File: src/rtl/mpu_eth_pkg.sv
// Shared types and constants for the MPU Ethernet receive path.
package mpu_eth_pkg;

    typedef enum logic [2:0] {
        IDLE,
        HDR1,
        HDR2,
        HDR3,
        PAYLOAD,
        DROP
    } rx_state_t;

    // Word offsets within a shift16-padded Ethernet header
    localparam int HDR_DST_HI_WORD = 0;
    localparam int HDR_DST_LO_WORD = 1;
    localparam int HDR_SRC_WORD    = 2;
    localparam int HDR_TYPE_WORD   = 3;
    localparam int PAYLOAD_WORD    = 4;

    localparam logic [47:0] BROADCAST_MAC = 48'hFFFF_FFFF_FFFF;
    localparam logic [15:0] DEF_ETHERTYPE = 16'h88B5;

endpackage

File: src/rtl/mpu_sat_counter.sv
// Saturating event counter: holds at all-ones instead of wrapping.
module mpu_sat_counter #(
    parameter int W = 16
) (
    input  logic         clk,
    input  logic         reset_n,
    input  logic         inc,
    output logic [W-1:0] count
);

    always_ff @(posedge clk or negedge reset_n) begin
        if (!reset_n)
            count <= '0;
        else if (inc && (count != {W{1'b1}}))
            count <= count + 1'b1;
    end

endmodule

File: src/rtl/mpu_rx_frame_parser.sv
// Filters MAC receive frames by destination/EtherType, strips the padded
// header and forwards the word-aligned payload through a one-deep output register.
module mpu_rx_frame_parser #(
    parameter int          STAT_W        = 16,
    parameter logic [15:0] DEF_ETHERTYPE = mpu_eth_pkg::DEF_ETHERTYPE
) (
    input  logic              clk,
    input  logic              reset_n,
    input  logic [31:0]       rx_data,
    input  logic              rx_valid,
    input  logic              rx_sop,
    input  logic              rx_eop,
    input  logic [1:0]        rx_empty,
    input  logic [5:0]        rx_err,
    output logic              rx_ready,
    input  logic [47:0]       cfg_mac_addr,
    input  logic [15:0]       cfg_ethertype,
    input  logic              cfg_promisc,
    output logic [31:0]       out_data,
    output logic              out_valid,
    input  logic              out_ready,
    output logic              out_sop,
    output logic              out_eop,
    output logic [1:0]        out_empty,
    output logic              out_err,
    output logic [STAT_W-1:0] stat_accepted,
    output logic [STAT_W-1:0] stat_filtered,
    output logic [STAT_W-1:0] stat_errored
);

    import mpu_eth_pkg::*;

    rx_state_t   state;
    logic [15:0] dst_hi;
    logic [31:0] dst_lo;
    logic [15:0] type_shadow;
    logic        first_pending;
    logic        out_free, xfer, sop_abort, match;
    logic        inc_acc, inc_filt, inc_err;

    always_comb begin
        out_free = ~out_valid | out_ready;
        rx_ready = 1'b1;
        // A sop inside a payload is held off until the abort beat is out
        if (state == PAYLOAD)
            rx_ready = out_free & ~(rx_valid & rx_sop);
        xfer      = rx_valid & rx_ready;
        sop_abort = (state == PAYLOAD) & rx_valid & rx_sop & out_free;
        match     = (({dst_hi, dst_lo} == cfg_mac_addr) |
                     ({dst_hi, dst_lo} == BROADCAST_MAC) | cfg_promisc) &
                    (rx_data[15:0] == type_shadow);

        inc_acc  = 1'b0;
        inc_filt = 1'b0;
        inc_err  = 1'b0;
        unique case (state)
            IDLE:       inc_filt = xfer & rx_sop & rx_eop;
            HDR1, HDR2: inc_filt = xfer & (rx_sop | rx_eop);
            HDR3:       inc_filt = xfer & (rx_sop | rx_eop | ~match);
            PAYLOAD: begin
                inc_acc = xfer & rx_eop & ~(|rx_err);
                inc_err = sop_abort | (xfer & rx_eop & (|rx_err));
            end
            DROP:       inc_filt = xfer & rx_sop;
            default:    ;
        endcase
    end

    always_ff @(posedge clk or negedge reset_n) begin
        if (!reset_n) begin
            state         <= IDLE;
            dst_hi        <= '0;
            dst_lo        <= '0;
            type_shadow   <= DEF_ETHERTYPE;
            first_pending <= 1'b0;
            out_data      <= '0;
            out_valid     <= 1'b0;
            out_sop       <= 1'b0;
            out_eop       <= 1'b0;
            out_empty     <= '0;
            out_err       <= 1'b0;
        end else begin
            type_shadow <= cfg_ethertype;
            if (out_valid && out_ready)
                out_valid <= 1'b0;

            unique case (state)
                IDLE: begin
                    if (xfer && rx_sop && !rx_eop) begin
                        dst_hi <= rx_data[15:0];
                        state  <= HDR1;
                    end
                end
                HDR1, HDR2, HDR3, DROP: begin
                    if (xfer) begin
                        if (rx_sop && !rx_eop) begin
                            dst_hi <= rx_data[15:0];
                            state  <= HDR1;
                        end else if (rx_eop) begin
                            state <= IDLE;
                        end else if (state == HDR1) begin
                            dst_lo <= rx_data;
                            state  <= HDR2;
                        end else if (state == HDR2) begin
                            state <= HDR3;
                        end else if (state == HDR3) begin
                            state         <= match ? PAYLOAD : DROP;
                            first_pending <= 1'b1;
                        end
                    end
                end
                PAYLOAD: begin
                    if (sop_abort) begin
                        out_valid <= 1'b1;
                        out_data  <= '0;
                        out_sop   <= 1'b0;
                        out_eop   <= 1'b1;
                        out_empty <= '0;
                        out_err   <= 1'b1;
                        state     <= IDLE;
                    end else if (xfer) begin
                        out_valid     <= 1'b1;
                        out_data      <= rx_data;
                        out_sop       <= first_pending;
                        out_eop       <= rx_eop;
                        out_empty     <= rx_eop ? rx_empty : 2'b00;
                        out_err       <= rx_eop & (|rx_err);
                        first_pending <= 1'b0;
                        if (rx_eop)
                            state <= IDLE;
                    end
                end
                default: state <= IDLE;
            endcase
        end
    end

    mpu_sat_counter #(.W(STAT_W)) u_cnt_acc (
        .clk(clk), .reset_n(reset_n), .inc(inc_acc),  .count(stat_accepted)
    );
    mpu_sat_counter #(.W(STAT_W)) u_cnt_filt (
        .clk(clk), .reset_n(reset_n), .inc(inc_filt), .count(stat_filtered)
    );
    mpu_sat_counter #(.W(STAT_W)) u_cnt_err (
        .clk(clk), .reset_n(reset_n), .inc(inc_err),  .count(stat_errored)
    );

endmodule

File: config.mk
export PLATFORM = ihp-sg13g2
export DESIGN_NAME = mpu_rx_frame_parser
export DESIGN_NICKNAME = d
export VERILOG_FILES = /design/src/rtl/mpu_eth_pkg.sv /design/src/rtl/mpu_sat_counter.sv /design/src/rtl/mpu_rx_frame_parser.sv
export SDC_FILE = /design/constraint.sdc
export NUM_CORES = 1
export LEC_CHECK = 0
export ABC_AREA = 1
export BUFFER_PORTS_ARGS = -buffer_cell sg13g2_buf_4
export CAP_MARGIN = 15
export CORE_MARGIN = 20
export CORE_UTILIZATION = 54
export DETAILED_ROUTE_END_ITERATION = 8
export PLACE_DENSITY = 0.93
export SYNTH_ARGS = -nofsm -noshare
export SYNTH_HDL_FRONTEND = slang
export SYNTH_SLANG_ARGS = --single-unit
File: constraint.sdc
create_clock -name clk -period 1.9 [get_ports clk]
set_input_delay 0 -clock clk [delete_from_list [all_inputs] [get_ports clk]]
set_output_delay 0 -clock clk [all_outputs]
set_load 0.1 [all_outputs]
==> results.cfg, run 1 <==
[outcome]
outcome = finished, violations left
failed_checks = fanout limit, setup timing

[logic_synthesis]
yosysTopAreaCell = dfrbpq_1
yosysTopAreaCellShare_pct = 54.5
syn_inst = 837
synth_seq_cells = 154
synthTopCellsByArea = dfrbpq_1 (55%), xnor2_1 (7.6%), nand2_1 (7.2%), o21ai_1 (4.3%), inv_1 (3.4%)
yosysUniqueCellTypes = 28
ys_seq_area_share_pct = 54.5
syn_area_um2 = 13800
synth_nets = 948
synthFlopType = dfrbpq_1
synth-warning-count = 1
avgSynthCellArea_um2 = 16.5

[timing]
setup_viol_count_final = 1
fmax_ghz = 0.524
post-route-period-util_pct = 101
clock-skew-final_ps = 12.9
finalCriticalPeriod_ps = 1910
slew_headroom_pct = 88.7
max_slew.worst_pin.slew_ps = 283
hold_slack_ps = 69.4
drv_fanout = 1
slew_violations = 0
fin_ws_ps = -10.1
final-hold-violation-count = 0

[grt]
grt_pass1_vias = 7085
grt_max_degree = 17
grt_use_total_pct = 11.7
grt_pass1_wl_um = 52200
grt_remaining_overflow = 0
antenna_found_initial = 0

[route]
drt_iter0_drc = 622
vias = 7243
dr.pass1.iters = 5
via_per_inst = 5.96
antenna_left = 0
drt_drc_violations_left = 0
routed_wirelength_um = 36300
wl_per_cell_um = 29.8

[clock_network]
htree_levels = 5
root_buffer = buf_8
clkLatencyLatePin_ps = 380
cts_made_buffers = 49
cts_sinks = 154
clock_tree.buffer_depth = 3
clk_pin_slew_ps = 30
cts_tree = built

[cells_and_area]
drive_gt1_share_pct = 27.1
diodes = 0
fin_nets = 1322
area_growth_pct = 42.6

[setup_path]
crit_type = reg2reg
cp.arrival_ps = 2140
cp_max_fo = 5
required_ps = 2130
r2r_setup_slack_ps = -10
end_kind = flip-flop
cp-start-kind = flip-flop

[floorplanning]
ios = 198
die_x_um = 200
fp.dieH_um = 200
die-area_um2 = 40000
core-area_um2 = 24800
start_util_pct = 55.9
taps = 0
rows = 41

[power_and_ir_drop]
p_leak_nw = 510
p_total_mw = 13.2
ir_drop_mv = 10.2
p_per_area_nw_per_um2 = 671

[job]
maxCapViolations = 0

[place]
portBuffers = 197
gp_routability_congestion = 0.578
dp_hpwl_um = 25400

[hold_path]
hold_class = in2reg
## layer usage
| metal | wire, um | vias to the layer above | GRT usage, % | part of all wire [%] |
|---|---|---|---|---|
| Metal3 | 14400 | 296 | 16.3 | 40 |
| Metal4 | 2070 | 4 | 0.458 | 5.7 |
| Metal1 | - | 3562 | - | - |
| Metal5 | 11 | - | 0 | 0.030 |
| Metal2 | 19700 | 3381 | 31.8 | 54 |
## cells by family (layout without fill, tap and decap cells)
group                     count (synthesis)  in the layout  synth area share (%)
xor gates and xnor gates                 89             89                  9.33
buffers and inverters                   117            496                  5.45
and+or+nand+nor                         360            360                  22.0
muxes                                     1              1                 0.131
AOI/OAI and AO/OA                       116            116                  8.59
DFF                                     154            154                  54.5
## flip-flops by register name, indices dropped and copies added (netlist names), 2 cells and up
name              flops
out_empty             2
u_cnt_acc.count      16
u_cnt_err.count      16
dst_lo               32
type_shadow          16
out_data             32
state                 3
u_cnt_filt.count     16
dst_hi               16
## timing repair
| action | in CTS | in global routing |
|---|---|---|
| resized for setup | 0 | 14 |
| setup buffers | 0 | 30 |
| endpoints found under the hold margin | 111 | 0 |
| setup endpoints to repair | 0 | 41 |
| hold buffers | 56 | 0 |
## path summary, 6_finish.rpt
check	cells past startpoint	end	from
setup / recovery	13	u_cnt_err.count[4]	u_cnt_err.count[0]
hold / removal	4	out_data[15]	rx_sop
setup reg to reg	13	u_cnt_err.count[4]	u_cnt_err.count[0]
hold reg to reg	1	u_cnt_err.count[11]	u_cnt_err.count[11]
max in group asynchronous	5	type_shadow[4]	reset_n
min in group asynchronous	2	u_cnt_err.count[2]	reset_n
## cells in the final DEF (no fill, tap or decap), types with 39 or more instances in the layout
cell type / netlist / layout
nor3_1: 41 / 39
dfrbpq_1: 154 / 144
xnor2_1: 72 / 72
nand3_1: 41 / 41
nand2_1: 137 / 132
buf_4: 4 / 201
dlygate4sd3_1: 0 / 56
buf_1: 22 / 83
o21ai_1: 65 / 65
nor2_1: 64 / 62
inv_1: 86 / 91
## cell type report
class / instances / area, um2
clock buffers: 50 / 1510
clock inverters: 6 / 32.7
fillers: 919 / 5030
inverters: 89 / 492
multi-input cells: 566 / 5590
flip-flops and latches: 154 / 7560
repair buffers: 351 / 4550
## synth_stat cells (all sizes together) (7+ instances only)
library cell    n
nand4          11
nand2         164
xnor2          72
o21ai          65
dfrbpq        154
a21oi          14
buf            28
nand2b          7
nor2           67
inv            89
nor2b          20
nor3           45
nand3          41
a21o           35
xor2           17
## power breakdown
group | internal [mW] | switching [mW]
Clock | 2.51 | 1.14
Combinational | 1.20 | 2.21
Sequential | 5.61 | 0.572
## critical path, stage by stage (launching register included)
cell	delay (ps)
dfrbpq_2	210
nand3_1	130
nor2b_2	100
nand3_1	130
nor2b_2	100
nand3_1	170
nor2b_2	110
nand3_1	160
nor3_2	150
nand3_1	170
nand2_2	100
buf_2	120
nand2_1	70
o21ai_1	60
## metrics by stage
stage                     std cells  TNS, ps  util (%)  instance area, um2  setup WS, ps
after detailed placement       1074        0      68.6               17000          48.2
after CTS                      1186        0      78.6               19500          10.9
final                          1216    -10.1      79.7               19700         -10.1
after floorplan                 837    -9090         -               14000          -300
after global routing           1216    -2190      79.7               19700          -156
after global placement         1074        0      68.6               17000           137
Note: power is estimated with default switching activity, not from simulation.
==> run 2, diff against run 1 <==
Settings changed: ABC_AREA 1 to 0.
==> results.cfg, run 2 <==
[outcome]
outcome = finished, violations left
failed_checks = fanout limit

[power_and_ir_drop]
p_per_area_nw_per_um2 = 704
ir_drop_mv = 9.00
p_leak_nw = 497

[floorplanning]
start_util_pct = 55.6
rows = 40
ios = 198
core-area_um2 = 23400
die-area_um2 = 38100
taps = 0
die_x_um = 195
fp.dieH_um = 195

[timing]
hold_slack_ps = 16.3
drv_fanout = 1
post-route-period-util_pct = 91.3
fin_ws_ps = 166
finalCriticalPeriod_ps = 1730
fin_setup_tns_ps = 0
fmax_ghz = 0.577
final-hold-violation-count = 0
rsz0062_at_grt = false
setup_viol_count_final = 0
max_slew.worst_pin.slew_ps = 382
slew_violations = 0
slew_headroom_pct = 84.8
clock-skew-final_ps = 5.42

[logic_synthesis]
avgSynthCellArea_um2 = 19.9
syn_area_um2 = 13000
syn_inst = 653
synth_common_cells = dfrbpq_1 (154), nand2_1 (91), xnor2_1 (81)
synth_seq_cells = 154
yosysTopAreaCell = dfrbpq_1
synth_most_common_cell = dfrbpq_1
yosysTopAreaCellShare_pct = 58.1
synth-warning-count = 1
synth_nets = 764
synthTopCellsByArea = dfrbpq_1 (58%), xnor2_1 (9.0%), mux2_1 (7.7%), nand2_1 (5.1%), o21ai_1 (3.4%)
ys_seq_area_share_pct = 58.1
synthFlopType = dfrbpq_1
yosysUniqueCellTypes = 28

[route]
dr.pass1.iters = 4
antenna_left = 0
vias = 6267
drt_drc_violations_left = 0
via_per_inst = 6.32
wl_per_cell_um = 34.2
drt_iter0_drc = 384
routed_wirelength_um = 33900

[clock_network]
clk_pin_slew_ps = 20
cts-resized-gates = 0
cts_made_buffers = 49
cts_sinks = 154
htree_levels = 5
clkLatencyLatePin_ps = 370
hold_buffers = 55
cts_tree = built
clock_tree.buffer_depth = 3
root_buffer = buf_8
cts_setup_buffers = 0

[cells_and_area]
diodes = 0
layout_common_cells = buf_4 (197), dfrbpq_1 (154), nand2_1 (91), xnor2_1 (81)
area_growth_pct = 42.5
final_common_cell = buf_4
drive_gt1_share_pct = 25.9
nFillCells = 820
top_regs = dst_lo (32), out_data (32)
fin_nets = 1098

[grt]
antenna_found_initial = 0
grt_pass1_vias = 6440
grt_max_degree = 17
grt_remaining_overflow = 0
top_usage_layer = Metal2
grt_pass1_wl_um = 50600
use_metal4_pct = 0.765
use_metal2_pct = 32.4
grt_use_total_pct = 11.8
grt_use_metal3_pct = 16.2

[setup_path]
crit_type = reg2reg
cpMaxStageDelayCell = a22oi_1
cp.arrival_ps = 1980
required_ps = 2140
crit_chain = xnor2_1 -> nand4_1 -> nor4_1 -> nand3_1 -> a22oi_1 -> buf_8 -> nor2_1 -> xor2_1
cp_num_buf_inv = 1
cp_max_fo = 7
crit_family = simple AND/OR/NAND/NOR gates
end_kind = flip-flop
cp-start-kind = flip-flop
slowest_delay_ps = 330

[place]
dp_hpwl_um = 24400
gp_routability_congestion = 0.591
portBuffers = 197
place_ws_ps = 222

[hold_path]
hold_class = in2reg

[job]
maxCapViolations = 0
-- run 2: cell count changes in the layout (fill, tap and decap cells not counted), moves of 25 or more --
cell,delta
a21o_1,-29
buf_1,-31
inv_1,-58
mux2_1,+54
nand2_1,-41
nand2_2,-32
nand3_1,-25
nand4_1,+27
nor2_1,-41
nor3_1,-31
-- run 2: through the flow --
| stage | power [mW] | instances | cell area [um2] | utilization (%) |
|---|---|---|---|---|
| CTS | 13.0 | 991 | 18500 | 79.2 |
| global placement | 9.20 | 881 | 16100 | 68.8 |
| floorplan | 8.19 | 653 | 13000 | - |
| global route | 13.4 | 991 | 18500 | 79.2 |
| finish | 13.0 | 991 | 18500 | 79.2 |
| detailed placement | 9.28 | 881 | 16100 | 68.8 |
-- run 2: final timing paths --
path | from | end | slack (ps) | cells past startpoint
worst max-delay path | dst_lo[19] | u_cnt_filt.count[7] | 170 | 8
min in group asynchronous | reset_n | u_cnt_filt.count[5] | 350 | 3
max in group asynchronous | reset_n | dst_lo[20] | 970 | 5
worst min-delay path | cfg_promisc | state[0] | 20 | 5
worst min register to register | out_data[17] | out_data[17] | 290 | 2
worst max register to register | dst_lo[19] | u_cnt_filt.count[7] | 170 | 8
-- run 2: final cells by class --
| cell class | count | area [um2] | share of cell area, % |
|---|---|---|---|
| Clock inverter | 6 | 32.7 | 0.176 |
| Inverter | 27 | 147 | 0.794 |
| Clock buffer | 49 | 1500 | 8.12 |
| Multi-Input combinational cell | 445 | 5090 | 27.5 |
| Sequential cell | 154 | 7540 | 40.7 |
| Timing Repair Buffer | 310 | 4200 | 22.7 |
-- run 2: tightest hold or removal path: cells and delay by family --
kind / cells / cell delay, ps
compound gates: 2 / 180
buf+inv: 1 / 80
simple gates: 2 / 90
-- run 2: kinds of logic (layout without fill, tap and decap cells) --
kind of cell	Yosys count	in the layout	share of synthesized area [%]
flip-flops	154	154	58.1
multiplexers	55	55	7.68
buffers and inverters	54	392	2.81
AND/OR/NAND/NOR	221	221	15.2
XOR/XNOR	101	101	11.3
AO/OA/AOI/OAI	68	68	5.01
-- run 2: per-layer routing --
metal   routed length, um  part of all wire [%]
Metal2              19000                    56
Metal3              13200                    39
Metal4               1630                   4.8
Metal5                  6                 0.018
-- run 2: power breakdown --
| group | switching (mW) | internal, mW | total, mW |
|---|---|---|---|
| sequential | 0.557 | 5.56 | 6.12 |
| clock | 1.14 | 2.50 | 3.64 |
| combinational | 2.14 | 1.15 | 3.29 |
==> run 3, diff against run 2 <==
Settings changed: CAP_MARGIN 15 to 30, CORE_UTILIZATION 54 to 55, CTS_BUF_LIST from default to sg13g2_buf_4 sg13g2_buf_8, PLACE_DENSITY 0.93 to 0.95.
==> results.cfg, run 3 (synthesis results as in run 2) <==
[route]
dr.pass1.iters = 5
via_per_inst = 6.41
routed.top_layer = Metal5
route.metal4.wl_um = 1950
drt_iter0_drc = 453
wl_metal2_um = 19700
wl_metal3_um = 12600
vias = 6373
wl_per_cell_um = 34.4
routed_wirelength_um = 34300
antenna_left = 0
drt_drc_violations_left = 0

[place]
dp.cells = 881
dp_hpwl_um = 24600
gp_routability_congestion = 0.542
portBuffers = 197
place_ws_ps = 195

[cells_and_area]
fin_nets = 1102
final_common_cell = buf_4
diodes = 0
nFillCells = 798
final_cells = 995
layout_common_cells = buf_4 (198), dfrbpq_1 (154), nand2_1 (91), xnor2_1 (81), buf_1 (59)
area_growth_pct = 40.0
drive_gt1_share_pct = 25.6
top_regs = dst_lo (32), out_data (32)

[clock_network]
cts_made_buffers = 49
cts_sinks = 154
htree_levels = 5
clk_pin_slew_ps = 30
clkLatencyLatePin_ps = 300
root_buffer = buf_8
cts_tree = built
clock_tree.buffer_depth = 3

[setup_path]
cp-start-kind = flip-flop
r2r_end = u_cnt_filt.count[6]
ff2ff_path_depth = 10
crit_type = reg2reg
end_kind = flip-flop
rr_startpoint = type_shadow[15]
required_ps = 2060
cp_max_fo = 5
cp.arrival_ps = 2000
r2r_setup_slack_ps = 60

[timing]
slew_violations = 0
max_slew.worst_pin.slew_ps = 371
fin_ws_ps = 61.2
fmax_ghz = 0.544
finalCriticalPeriod_ps = 1840
slew_headroom_pct = 85.2
final-hold-violation-count = 0
clock-skew-final_ps = 10.4
setup_viol_count_final = 0
drv_fanout = 1
post-route-period-util_pct = 96.8

[floorplanning]
core-area_um2 = 22600
start_util_pct = 57.6
taps = 0
ios = 198
die_x_um = 194
rows = 39
fp.dieH_um = 194
die-area_um2 = 37500

[hold_path]
hold_depth = 4
hold_start = rx_eop
hold_class = in2reg
whs_endpoint = u_cnt_acc.count[1]

[grt]
grt_pass1_vias = 6345
grt_max_degree = 17
grt_remaining_overflow = 0
antenna_found_initial = 0
grt_pass1_wl_um = 50400
grt_use_total_pct = 12.3

[outcome]
outcome = finished, violations left
failed_checks = fanout limit

[power_and_ir_drop]
p_per_area_nw_per_um2 = 679
ir_drop_mv = 5.83
p_leak_nw = 455

[job]
maxCapViolations = 0
-- run 3: per-stage QoR --
step           instance area, um2  hold WS [ps]  setup TNS [ps]  utilization (%)  power (mW)
2_1_floorplan               13000          32.2               0                -        8.19
3_3_place_gp                16100          92.1               0             71.3        9.18
3_5_place_dp                16100          92.0               0             71.3        9.27
4_1_cts                     18200          9.32               0             80.4        12.2
5_1_grt                     18200          44.9           -45.5             80.6        12.7
6_report                    18200          34.3               0             80.6        12.3
-- run 3: timing repair --
| item | in CTS | in global routing |
|---|---|---|
| hold buffers | 54 | 0 |
| hold endpoints to repair | 102 | 0 |
| setup endpoints to repair | 0 | 10 |
| resized for setup | 0 | 0 |
| setup buffers | 0 | 5 |
-- run 3: power breakdown --
part | total, mW | internal, mW | switching (mW)
clock network | 2.92 | 1.89 | 1.02
registers | 6.12 | 5.56 | 0.562
logic | 3.30 | 1.15 | 2.16
total | 12.3 | 8.60 | 3.74
-- run 3: per-layer routing --
layer	track usage [%]	vias to the layer above
Metal5	0	-
Metal4	0.851	2
Metal3	15.7	271
Metal2	35.0	3059
Metal1	-	3041
-- run 3: cell type report --
cell class / count / area [um2] / area share (%)
clock buffer: 49 / 1160 / 6.35
clock inverter: 6 / 32.7 / 0.180
inverter: 27 / 147 / 0.808
multi-input combinational: 445 / 5090 / 28.0
sequential: 154 / 7540 / 41.5
timing repair buffer: 314 / 4230 / 23.2
-- run 3: worst max path at each step --
| stage | start | end | slack, ps |
|---|---|---|---|
| detailed placement | state[0] | u_cnt_acc.count[10] | 190 |
| floorplan | u_cnt_filt.count[0] | u_cnt_filt.count[14] | 130 |
| global placement | dst_hi[2] | u_cnt_filt.count[7] | 260 |
| finish | type_shadow[15] | u_cnt_filt.count[6] | 60 |
| CTS | state[0] | u_cnt_acc.count[10] | 180 |
| global route | type_shadow[15] | u_cnt_filt.count[6] | -30 |
-- run 3: critical path, stage by stage, from the launching register on --
cell	delay, ps
dfrbpq_1	200
xor2_1	140
nand4_1	260
nor4_1	220
buf_1	160
o21ai_1	100
a22oi_1	220
buf_1	140
buf_1	100
nor3_1	60
xor2_1	110
